`src/rtl/rename_tag_ctrl.sv`:
```
// Rename tag allocator: in-order circular tag pool with dual allocate, dual commit and WAW-aware RAT writes.
// Optional stall statistics counter enabled by defining RENAME_TAG_STATS_EN.
module rename_tag_ctrl #(
    parameter int NUM_TAGS  = 32,
    parameter int TAG_WIDTH = $clog2(NUM_TAGS),
    parameter int ARCH_REGS = 32
) (
    input  logic                          clk,
    input  logic                          rst,
    input  logic                          flush,
    input  logic                          in_valid_0,
    input  logic                          in_valid_1,
    input  logic                          in_has_rd_0,
    input  logic                          in_has_rd_1,
    input  logic [$clog2(ARCH_REGS)-1:0]  in_rd_0,
    input  logic [$clog2(ARCH_REGS)-1:0]  in_rd_1,
    output logic                          in_ready,
    output logic [TAG_WIDTH-1:0]          out_tag_0,
    output logic [TAG_WIDTH-1:0]          out_tag_1,
    output logic                          rat_we_0,
    output logic                          rat_we_1,
    output logic [$clog2(ARCH_REGS)-1:0]  rat_addr_0,
    output logic [$clog2(ARCH_REGS)-1:0]  rat_addr_1,
    output logic [TAG_WIDTH-1:0]          rat_tag_0,
    output logic [TAG_WIDTH-1:0]          rat_tag_1,
    input  logic                          commit_valid_0,
    input  logic                          commit_valid_1,
    output logic [TAG_WIDTH-1:0]          head_tag,
    output logic [TAG_WIDTH:0]            free_count,
    output logic                          full,
    output logic                          empty,
    output logic [31:0]                   stall_cycles
);

    localparam int RD_W = $clog2(ARCH_REGS);
    localparam int CW   = TAG_WIDTH + 1;

    logic [TAG_WIDTH-1:0] head_q, head_d;
    logic [TAG_WIDTH-1:0] tail_q, tail_d;
    logic [CW-1:0]        count_q, count_d;
    logic [CW-1:0]        sum_s;
    logic [1:0]           need_s, alloc_s, freed_s;
    logic                 fire_s, slot1_fire_s;

    // Request sizing, admission and RAT write sequencing.
    always_comb begin
        need_s       = {1'b0, in_valid_0} + {1'b0, in_valid_0 & in_valid_1};
        in_ready     = !flush &&
                       (((CW+1)'(count_q) + (CW+1)'(need_s)) <= (CW+1)'(NUM_TAGS));
        fire_s       = in_valid_0 & in_ready;
        slot1_fire_s = fire_s & in_valid_1;
        if (fire_s) begin
            alloc_s = need_s;
        end else begin
            alloc_s = 2'd0;
        end
        if (flush) begin
            freed_s = 2'd0;
        end else begin
            freed_s = {1'b0, commit_valid_0} + {1'b0, commit_valid_0 & commit_valid_1};
        end
        out_tag_0  = tail_q;
        out_tag_1  = tail_q + TAG_WIDTH'(1);
        // Younger slot owns the RAT entry when both slots write the same rd.
        rat_we_0   = fire_s & in_has_rd_0 & (in_rd_0 != RD_W'(0)) &
                     !(slot1_fire_s & in_has_rd_1 & (in_rd_1 == in_rd_0));
        rat_we_1   = slot1_fire_s & in_has_rd_1 & (in_rd_1 != RD_W'(0));
        rat_addr_0 = in_rd_0;
        rat_addr_1 = in_rd_1;
        rat_tag_0  = out_tag_0;
        rat_tag_1  = out_tag_1;
    end

    // Next-state for the circular pointers and occupancy count.
    always_comb begin
        sum_s = count_q + CW'(alloc_s);
        if (flush) begin
            head_d  = TAG_WIDTH'(0);
            tail_d  = TAG_WIDTH'(0);
            count_d = CW'(0);
        end else begin
            head_d = head_q + TAG_WIDTH'(freed_s);
            tail_d = tail_q + TAG_WIDTH'(alloc_s);
            // Over-commit is illegal; clamp rather than wrap the count.
            if (sum_s < CW'(freed_s)) begin
                count_d = CW'(0);
            end else begin
                count_d = sum_s - CW'(freed_s);
            end
        end
    end

    // Pool state registers.
    always_ff @(posedge clk) begin
        if (rst) begin
            head_q  <= TAG_WIDTH'(0);
            tail_q  <= TAG_WIDTH'(0);
            count_q <= CW'(0);
        end else begin
            head_q  <= head_d;
            tail_q  <= tail_d;
            count_q <= count_d;
        end
    end

    assign head_tag   = head_q;
    assign free_count = CW'(NUM_TAGS) - count_q;
    assign full       = (count_q == CW'(NUM_TAGS));
    assign empty      = (count_q == CW'(0));

`ifdef RENAME_TAG_STATS_EN
    logic [31:0] stall_q, stall_d;

    // Saturating count of cycles where decode was held off for lack of tags.
    always_comb begin
        if (in_valid_0 && !in_ready && !flush && (stall_q != 32'hFFFF_FFFF)) begin
            stall_d = stall_q + 32'd1;
        end else begin
            stall_d = stall_q;
        end
    end

    // Stall counter register; only rst clears it.
    always_ff @(posedge clk) begin
        if (rst) begin
            stall_q <= 32'd0;
        end else begin
            stall_q <= stall_d;
        end
    end

    assign stall_cycles = stall_q;
`else
    assign stall_cycles = 32'd0;
`endif

    rename_tag_ctrl_chk #(.CW(CW)) u_chk (
        .clk     (clk),
        .rst     (rst),
        .flush   (flush),
        .freed_i (freed_s),
        .count_i (count_q)
    );

endmodule

// Protocol checker: commits must never exceed the outstanding tag count.
module rename_tag_ctrl_chk #(
    parameter int CW = 6
) (
    input logic          clk,
    input logic          rst,
    input logic          flush,
    input logic [1:0]    freed_i,
    input logic [CW-1:0] count_i
);

    a_no_overcommit: assert property (@(posedge clk) disable iff (rst || flush)
        (CW'(freed_i) <= count_i));

endmodule

```
`config.mk`:
```
export PLATFORM = ihp-sg13g2
export DESIGN_NAME = rename_tag_ctrl
export DESIGN_NICKNAME = d
export VERILOG_FILES = /design/src/rtl/rename_tag_ctrl.sv
export SDC_FILE = /design/constraint.sdc
export NUM_CORES = 1
export LEC_CHECK = 0
export BUFFER_PORTS_ARGS = -buffer_cell sg13g2_buf_4
export CAP_MARGIN = 20
export CORE_UTILIZATION = 47
export CTS_BUF_LIST = sg13g2_buf_4
export DETAILED_ROUTE_END_ITERATION = 10
export PLACE_DENSITY = 0.83
export SETUP_SLACK_MARGIN = 0.15
export SKIP_CTS_REPAIR_TIMING = 1
export SLEW_MARGIN = 20
export SYNTH_ARGS = -nofsm -noshare
export SYNTH_HDL_FRONTEND = slang
export SYNTH_SLANG_ARGS = --single-unit
export TNS_END_PERCENT = 50
```
`constraint.sdc`:
```
create_clock -name clk -period 1.3 [get_ports clk]
set_input_delay 0.065 -clock clk [delete_from_list [all_inputs] [get_ports clk]]
set_output_delay 0.065 -clock clk [all_outputs]
set_load 0.005 [all_outputs]
```
==> summary.txt, run 1 <==
Setup path
  – Crit-path cells: and3_1 > and2_2 > nand2b_2 > a221oi_1 > xor2_1 > nor2_1
  – WP buf/inv: 0
  – Crit path from: count_q[1]
  – Crit-path leading delay family: simple AND/OR/NAND/NOR gates
  – Critical Path End Type: flip-flop
  – Setup CP Type: flip-flop to flip-flop
  – Crit Reg-Reg Startpoint: count_q[1]
  – RR Endpoint: count_q[1]
  – Crit Path Max Fanout: 8
  – CP startpoint kind: flip-flop
  – Worst R2R Setup Slack: 0.11 ns
  – WP data required: approximately 1.4 ns
  – Slowest stage cell, crit path: dfrbpq_2
  – CP arrival: 1.26 ns
  – Worst Setup EP: count_q[1]
  – CP Depth: 6
  – Critical Path Max Stage Delay: 0.23 ns
  – Reg2Reg Depth: 6

Synth
  – Synth Register Bits: 16
  – Syn avg cell area: 12.6 sq um
  – Compound-Gate Fraction of Synth Area: under 10%
  – Largest family of logic cells by synthesized area: simple AND/OR/NAND/NOR gates
  – Mapped cell area: 2650 sq um
  – Yosys warns: 1
  – Simple-Gate Fraction of Synth Area: 27.7%
  – Seq/Total Area, Yosys: between 20% and 30%
  – Synth unique cells: 29
  – Xor/xnor share of the synthesized area: 14.2%
  – Mux cell area share after synthesis: 0%
  – Gate count of the mapped netlist: 211

Layout
  – FF/Latch Area: ~790 sq um
  – Synth-to-Final Area Change: 40.0%
  – Final nets: 310
  – Filler cell count: approximately 280
  – Multi-input gate area: ~1400 sq um
  – N_diodes: 0
  – Share of post-route cells with drive strength above 1: 31.8%
  – Final core occ: a little over two thirds

Timing
  – Fin worst setup slack: 0.110 ns
  – RSZ-0062 raised after global routing: yes
  – Max-fanout violation count: 0
  – Finish-stage setup viols: 0
  – Measured slew at the worst slew-check pin: between 0.2 and 0.3 ns
  – Pins over their slew limit: 0
  – Fin. Hold Viols: 0
  – Max Freq: 840 MHz
  – Worst Hold Slack: 0.116 ns
  – Final Cycle Share: 91.5%
  – Clock Skew: 0.00936 ns
  – Slew margin rel.: 89.6%
  – Min cycle time layout: 1.19 ns

Clock tree
  – CTS clock-pin slew for the worst setup and hold paths: 0.04 ns
  – Clk Latency, worst-skew pair: around 0.19 ns
  – CTS tree: done
  – Clock buffer depth: 2
  – Clock Tree Root: buf_4
  – Max H-tree Level: 2
  – CTS buffer count: 5
  – Clock Sinks: 16

Drt
  – Antenna violation net count after detailed routing: 0
  – Post-Route WL: 6550 um
  – DR iter-0 viols: 81
  – Drt wl/cell: 22.7 um
  – Vias: between 1000 and 1500
  – Vias per inst: 4.91
  – Remaining DRCs: 0
  – Pre-Repair DR Iteration Count: 4

Place
  – Dpl hpwl: 5250 um
  – RD Place Congestion: 0.564
  – Port-buffer cells: 64
  – Dpl ws: 0.131 ns

GRT
  – First-pass GRT wire length: ~9300 um
  – Number of global-route vias before repair: 1398
  – Largest net degree at the start of global routing: 9
  – GRT overflow: 0
  – Tot GR Track Use: approximately 6.9%
  – Initial antenna violation count: 0

Die
  – Num tapcells: 0
  – Initial Util: 49.6%
  – Die X: approximately 110 um
  – Die height: 110 um
  – Row count: 19
  – Die footprint: around 12000 sq um
  – Core ar.: between 5000 and 6000 sq um
  – Top Ports: just under 100

Power and ir drop
  – Pleak: 127 nW
  – Peak supply drop: 8.71 mV
  – Cell Pwr Density: 317 nW/um^2

Job
  – Max-cap viol count: 0

Worst hold path
  – HP Class: input pin to flip-flop

Run status
  – Status: completed
-- tightest hold or removal path: cells and delay by family --
kind                   cells  cell delay, ns
AOI/OAI and AO/OA          1            0.06
buffers and inverters      1            0.07
and+or+nand+nor            2            0.07
-- synth_stat cells (all sizes together) --
library cell / count / share of area (%)
buf: 60 / 18
nor2: 23 / 6.3
dfrbpq: 16 / 30
xnor2: 15 / 8.2
xor2: 11 / 6.0
nand2: 10 / 2.7
nor3: 9 / 3.6
o21ai: 9 / 3.1
and2: 7 / 2.4
nor2b: 7 / 2.4
nand2b: 6 / 2.7
a21oi: 5 / 1.7
inv: 5 / 1.0
nand3: 4 / 1.4
nand4: 4 / 1.6
a221oi: 3 / 1.6
a22oi: 3 / 1.2
or2: 3 / 1.2
a21o: 2 / 0.96
and3: 2 / 0.96
nor4: 2 / 0.82
nand3b: 1 / 0.48
or3: 1 / 0.48
or4: 1 / 0.55
tiehi: 1 / 0.27
tielo: 1 / 0.27
-- through the flow --
stage | instances | cell area, sq um | setup TNS [ns] | total power [mW]
3_5_place_dp | 268 | 3480 | 0 | 0.898
4_1_cts | 273 | 3550 | -0.0470 | 1.15
6_report | 289 | 3710 | 0 | 1.17
3_3_place_gp | 268 | 3480 | 0 | 0.896
5_1_grt | 289 | 3710 | 0 | 1.22
2_1_floorplan | 257 | 2980 | 0 | 0.813
-- cells in the final DEF (no fill, tap or decap), types with 3 or more instances in the layout --
cell type	n
buf_4	69
tielo	32
nor2_1	22
buf_1	20
tiehi	16
xnor2_1	15
xor2_1	11
nand2_1	10
dfrbpq_1	10
o21ai_1	9
nor2b_1	6
dfrbpq_2	6
inv_1	5
and2_1	5
nor3_1	5
a21oi_1	5
nand4_1	4
nand3_1	4
nor3_2	4
a22oi_1	3
nand2b_2	3
or2_2	3
a221oi_1	3
nand2b_1	3
buf_2	3
-- worst min-delay path by stage --
| stage | startpoint | end | slack, ns | cells after the start |
|---|---|---|---|---|
| final | rst | count_q[1] | 0.12 | 4 |
| after global routing | rst | count_q[1] | 0.11 | 4 |
| after CTS | rst | count_q[0] | 0.11 | 4 |
| after detailed placement | in_rd_1[1] | rat_addr_1[1] | 0.27 | 2 |
| after global placement | in_rd_0[2] | rat_addr_0[2] | 0.26 | 2 |
| after floorplan | flush | in_ready | 0.16 | 1 |
-- kinds of logic after synthesis --
logic type,count (synthesis)
simple gates,80
buf+inv,65
xor+xnor,26
compound gates,22
flops,16
other cells,2
-- layout make-up --
cell class / count / area share [%]
multi-input combinational: 128 / 36.8
timing repair buffer: 87 / 29.7
sequential: 16 / 21.4
tie: 48 / 9.39
clock buffer: 5 / 1.96
inverter: 5 / 0.734
-- flip-flops by register name, indices dropped and copies added, names as in the netlist --
signal,cells
count_q,6
head_tag,5
out_tag_0,5
-- where the power goes --
group	total [mW]	switching, mW	internal (mW)
Sequential	0.683	0.00684	0.676
Clock	0.259	0.118	0.141
Combinational	0.232	0.109	0.123
-- routing by layer --
metal	routed length, um	vias up	GRT usage, %
Metal1	-	759	-
Metal2	3750	633	18.3
Metal3	2750	26	10.4
Metal4	52	0	0
Metal5	0	-	0
Note: power is estimated with default switching activity, not from simulation.
==> inputs of run 2 (changes only) <==
--- a/config.mk
+++ b/config.mk
@@ -5,12 +5,13 @@
 export SDC_FILE = /design/constraint.sdc
 export NUM_CORES = 1
 export LEC_CHECK = 0
+export ABC_AREA = 1
 export BUFFER_PORTS_ARGS = -buffer_cell sg13g2_buf_4
 export CAP_MARGIN = 20
 export CORE_UTILIZATION = 47
 export CTS_BUF_LIST = sg13g2_buf_4
 export DETAILED_ROUTE_END_ITERATION = 10
-export PLACE_DENSITY = 0.83
+export PLACE_DENSITY = 0.84
 export SETUP_SLACK_MARGIN = 0.15
 export SKIP_CTS_REPAIR_TIMING = 1
 export SLEW_MARGIN = 20
==> summary.txt, run 2 <==
Timing
  – Final Cycle Share: 129%
  – Clock Skew: 0.00542 ns
  – Worst Hold Slack: between 0.1 and 0.15 ns
  – Slew margin rel.: 92.1%
  – Min cycle time layout: around 1.7 ns
  – TNS Setup: -2.80 ns
  – Pins over their slew limit: 0
  – Max-fanout violation count: 0
  – Max Freq: roughly 600 MHz
  – Fin worst setup slack: -0.372 ns
  – Finish-stage setup viols: 11
  – Measured slew at the worst slew-check pin: 0.198 ns
  – RSZ-0062 raised after global routing: yes
  – Fin. Hold Viols: 0

Die
  – Die footprint: 11700 sq um
  – Die height: 108 um
  – Core ar.: 4930 sq um
  – Die X: between 100 and 150 um
  – Num tapcells: 0
  – Top Ports: a little under 100
  – Row count: 18
  – Initial Util: 51.1%

Place
  – Dpl hpwl: about 5600 um
  – Port-buffer cells: 64
  – Dpl ws: -0.307 ns
  – RD Place Congestion: just under 0.6
  – Cells after DPL: a little over 300

Setup path
  – Crit path from: count_q[1]
  – Crit Path Max Fanout: 5
  – CP arrival: between 1.5 and 2 ns
  – Setup CP Type: flip-flop to flip-flop
  – Worst Setup EP: count_q[1]
  – Critical Path End Type: flip-flop
  – CP startpoint kind: flip-flop
  – Reg2Reg Depth: 13
  – RR Endpoint: count_q[1]
  – WP data required: 1.36 ns
  – Worst R2R Setup Slack: -0.37 ns
  – Crit Reg-Reg Startpoint: count_q[1]

GRT
  – Tot GR Track Use: around 7.3%
  – GRT overflow: 0
  – Number of global-route vias before repair: 1470
  – Initial antenna violation count: 0
  – First-pass GRT wire length: roughly 9500 um
  – Largest net degree at the start of global routing: 9

Drt
  – Vias: approximately 1500
  – Vias per inst: around 4.6
  – Pre-Repair DR Iteration Count: 4
  – DR iter-0 viols: 101
  – Remaining DRCs: 0
  – Antenna violation net count after detailed routing: 0
  – Post-Route WL: around 6800 um
  – Drt wl/cell: about 21 um

Clock tree
  – Clk Latency, worst-skew pair: 0.18 ns
  – CTS buffer count: 5
  – Clock buffer depth: 2
  – CTS tree: done
  – Clock Sinks: 16
  – Clock Tree Root: buf_4
  – CTS clock-pin slew for the worst setup and hold paths: 0.04 ns
  – Max H-tree Level: 2

Worst hold path
  – HP Class: input pin to flip-flop

Layout
  – Synth-to-Final Area Change: 56.5%
  – Share of post-route cells with drive strength above 1: 32.3%
  – Most frequent cells in the layout: buf_4, buf_1, tielo
  – Register with the most flip-flops: count_q
  – Number of flip-flops in the largest register: 6
  – Commonest non-fill, non-tap cell in the layout: buf_4
  – Post-route insts no fill: 331
  – N_diodes: 0
  – Final nets: 349

Power and ir drop
  – Peak supply drop: roughly 2.9 mV
  – Cell Pwr Density: 311 nW/um^2
  – Pleak: 92.4 nW

Synth
  – Synth top area share: 31.1%
  – Mux cell area share after synthesis: 0%
  – Seq/Total Area, Yosys: between 30% and 40%
  – Most common cell in the netlist: buf_1
  – Syn avg cell area: 11.8 sq um
  – Largest area contributor in the netlist: dfrbpq_1
  – Synth unique cells: 28
  – Synth top cells by count: buf_1, inv_1, dfrbpq_1, nand2_1, nor2_1
  – Xor/xnor share of the synthesized area: between 10% and 20%
  – Gate count of the mapped netlist: 214
  – Main synth FF type: dfrbpq_1
  – Synth Register Bits: 16
  – Simple-Gate Fraction of Synth Area: a little under a third
  – Yosys warns: 1
  – Largest family of logic cells by synthesized area: simple AND/OR/NAND/NOR gates
  – Synth area leaders: dfrbpq_1, buf_1, xnor2_1
  – Compound-Gate Fraction of Synth Area: around 6.1%
  – Mapped cell area: 2520 sq um

Run status
  – Status: finished, violations left
  – Failing checks: setup timing

Job
  – Max-cap viol count: 0
-- run 2: cell types whose count changed after synthesis, moves of 4 or more --
| cell | change |
|---|---|
| nand2_1 | +6 |
| nor3_1 | +5 |
| nor2_1 | -7 |
| xor2_1 | -7 |
| o21ai_1 | -4 |
| and2_1 | -5 |
| nor2b_1 | +6 |
| inv_1 | +14 |
-- run 2: where the power goes --
part	internal [mW]	switching [mW]
combinational	0.143	0.126
sequential	0.679	0.00592
clock	0.148	0.124
-- run 2: logic make-up (layout without fill, tap and decap cells) --
group | Yosys count | in the layout
flip-flops | 16 | 16
buffers and inverters | 77 | 148
other | 2 | 48
XOR/XNOR | 18 | 18
AO/OA/AOI/OAI | 15 | 15
AND/OR/NAND/NOR | 86 | 86
-- run 2: cell type report --
class | count | area [sq um]
clock inverters | 3 | 16.3
fillers | 223 | 991
repair buffers | 117 | 1340
flip-flops and latches | 16 | 791
multi-input cells | 119 | 1230
inverters | 23 | 149
clock buffers | 5 | 72.6
tie cells | 48 | 348
-- run 2: worst max-delay path: stages, from the launching register on --
cell      delay, ns
dfrbpq_2       0.19
nor2_2         0.06
nand4_1        0.17
nand2_2        0.09
nand4_1        0.10
buf_4          0.11
inv_4          0.03
a21oi_2        0.07
nor2_2         0.08
xnor2_1        0.13
nand3_1        0.12
buf_2          0.11
nor3_2         0.18
nor3_1         0.09
-- run 2: worst min path at each step --
stage,startpoint,end,slack (ns),cells past startpoint
floorplan,in_rd_0[0],rat_addr_0[0],0.18,1
global placement,in_rd_1[3],rat_addr_1[3],0.26,2
detailed placement,in_rd_1[2],rat_addr_1[2],0.26,2
CTS,commit_valid_1,head_tag[0],0.15,4
global route,commit_valid_1,head_tag[0],0.14,4
finish,commit_valid_1,head_tag[0],0.14,4
-- run 2: per-stage QoR --
stage	total power [mW]	instance area [sq um]	util (%)
finish	1.23	3940	79.9
detailed placement	0.935	3690	74.8
floorplan	0.820	2850	-
global route	1.28	3940	79.9
CTS	1.21	3780	76.6
global placement	0.928	3690	74.8
-- run 2: per-layer routing --
layer	wire length, um	up-vias	track usage [%]	share of wire (%)
Metal2	3550	659	18.2	52
Metal4	214	0	0	3.2
Metal3	3020	42	12.0	45
Metal5	0	-	0	0
Metal1	-	815	-	-
==> inputs of run 3 (changes only) <==
--- a/config.mk
+++ b/config.mk
@@ -8,6 +8,7 @@
 export ABC_AREA = 1
 export BUFFER_PORTS_ARGS = -buffer_cell sg13g2_buf_4
 export CAP_MARGIN = 20
+export CORE_MARGIN = 25
 export CORE_UTILIZATION = 47
 export CTS_BUF_LIST = sg13g2_buf_4
 export DETAILED_ROUTE_END_ITERATION = 10
==> summary.txt, run 3 (synthesized netlist as in run 2, its figures left out) <==
Clock tree
  – CTS tree: done
  – Clock buffer depth: 2
  – Clock Sinks: 16
  – Clock Tree Root: buf_4
  – CTS buffer count: 5
  – Clk Latency, worst-skew pair: between 0.15 and 0.2 ns
  – Max H-tree Level: 2
  – CTS clock-pin slew for the worst setup and hold paths: 0.04 ns

Run status
  – Failing checks: setup timing
  – Status: finished, violations left

Worst hold path
  – Hold depth: 4
  – HP Class: input pin to flip-flop

Layout
  – FF/Latch Area: 789 sq um
  – Share of post-route cells with drive strength above 1: between 30% and 40%
  – Number of flip-flops in the largest register: 6
  – Final nets: 348
  – Filler cell count: 210
  – N_diodes: 0
  – Commonest non-fill, non-tap cell in the layout: buf_4
  – Multi-input gate area: ~1200 sq um
  – Synth-to-Final Area Change: 57.3%
  – Most frequent cells in the layout: buf_4, buf_1, tielo
  – Register with the most flip-flops: count_q

Die
  – Die height: 123 um
  – Core ar.: 4930 sq um
  – Row count: 18
  – Top Ports: between 90 and 100
  – Initial Util: 51.1%
  – Die X: 123 um
  – Die footprint: 15200 sq um
  – Num tapcells: 0

GRT
  – Initial antenna violation count: 0
  – GRT overflow: 0
  – Number of global-route vias before repair: 1442
  – Largest net degree at the start of global routing: 8
  – First-pass GRT wire length: 10200 um
  – Tot GR Track Use: 6.06%

Drt
  – Remaining DRCs: 0
  – Vias: 1536
  – Vias per inst: 4.65
  – Post-Route WL: between 7000 and 8000 um
  – Pre-Repair DR Iteration Count: 5
  – DR iter-0 viols: 96
  – Antenna violation net count after detailed routing: 0
  – Drt wl/cell: 23.7 um

Setup path
  – Slowest stage cell, crit path: dfrbpq_2
  – Crit-path cells: nor2_2 > nand4_1 > nand2_2 > nand4_1 > buf_4 > inv_4 > a21oi_2 > nor2_2 > xnor2_1 > nand3_1 > buf_4 > buf_1 > xnor2_1 > nor2b_1
  – WP data required: around 1.4 ns
  – WP buf/inv: 4
  – Crit Path Max Fanout: 5
  – Critical Path End Type: flip-flop
  – CP startpoint kind: flip-flop
  – CP Depth: 14
  – Critical Path Max Stage Delay: 0.20 ns
  – Setup CP Type: flip-flop to flip-flop
  – Crit-path leading delay family: simple AND/OR/NAND/NOR gates
  – Reg2Reg Depth: 14
  – CP arrival: 1.76 ns

Power and ir drop
  – Total power draw: 1.23 mW
  – Cell Pwr Density: 310 nW/um^2
  – Pleak: 93.7 nW
  – Peak supply drop: 2.59 mV

Timing
  – Clock Skew: 0.00559 ns
  – Max-fanout violation count: 0
  – Fin worst setup slack: -0.404 ns
  – Fin. Hold Viols: 0
  – Pins over their slew limit: 0
  – Slew margin rel.: 90.8%
  – Final Cycle Share: 131%
  – Finish-stage setup viols: 11
  – RSZ-0062 raised after global routing: yes
  – Max Freq: between 500 and 600 MHz
  – Min cycle time layout: 1.70 ns
  – Worst Hold Slack: 0.124 ns
  – Measured slew at the worst slew-check pin: 0.231 ns

Place
  – RD Place Congestion: 0.580
  – Dpl hpwl: 6210 um
  – Port-buffer cells: between 60 and 70

Job
  – Max-cap viol count: 0
==> run 3: through the flow <==
step	std cells	setup TNS (ns)	cell area (sq um)	util (%)	worst slack, ns
after CTS	318	-2.04	3780	76.7	-0.270
after global routing	330	-4.45	3960	80.3	-0.545
after floorplan	260	-1.87	2850	-	-0.295
after global placement	310	-1.14	3700	74.9	-0.180
after detailed placement	310	-1.84	3700	74.9	-0.253
final	330	-3.06	3960	80.3	-0.404
==> run 3: per-layer routing <==
layer	GRT usage, %	share of wire [%]	routed length, um
Metal5	0	0	0
Metal3	10.0	45	3490
Metal2	14.5	53	4150
Metal4	0.148	2.4	187
==> run 3: power breakdown <==
part	switching, mW	internal [mW]
Sequential	0.00690	0.678
Combinational	0.129	0.144
Clock	0.120	0.148
Total	0.256	0.970
==> run 3: final timing paths <==
| kind | to | slack [ns] | start |
|---|---|---|---|
| worst max-delay path | count_q[4] | -0.40 | count_q[1] |
| worst min-delay path | head_tag[0] | 0.12 | commit_valid_1 |
| worst max register to register | count_q[4] | -0.40 | count_q[1] |
| worst min register to register | head_tag[1] | 0.33 | head_tag[1] |
==> run 3: worst min-delay path: stages <==
cell and delay [ns]:
buf_4 0.07, nor2_2 0.04, nor2_1 0.05, nor3_1 0.04
==> run 3: cell type report <==
cell class	count	share of cell area, %
multi-input cells	119	31.1
repair buffers	116	34.1
clock inverters	3	0.412
tie cells	48	8.80
inverters	23	3.80
clock buffers	5	1.83
flip-flops and latches	16	19.9
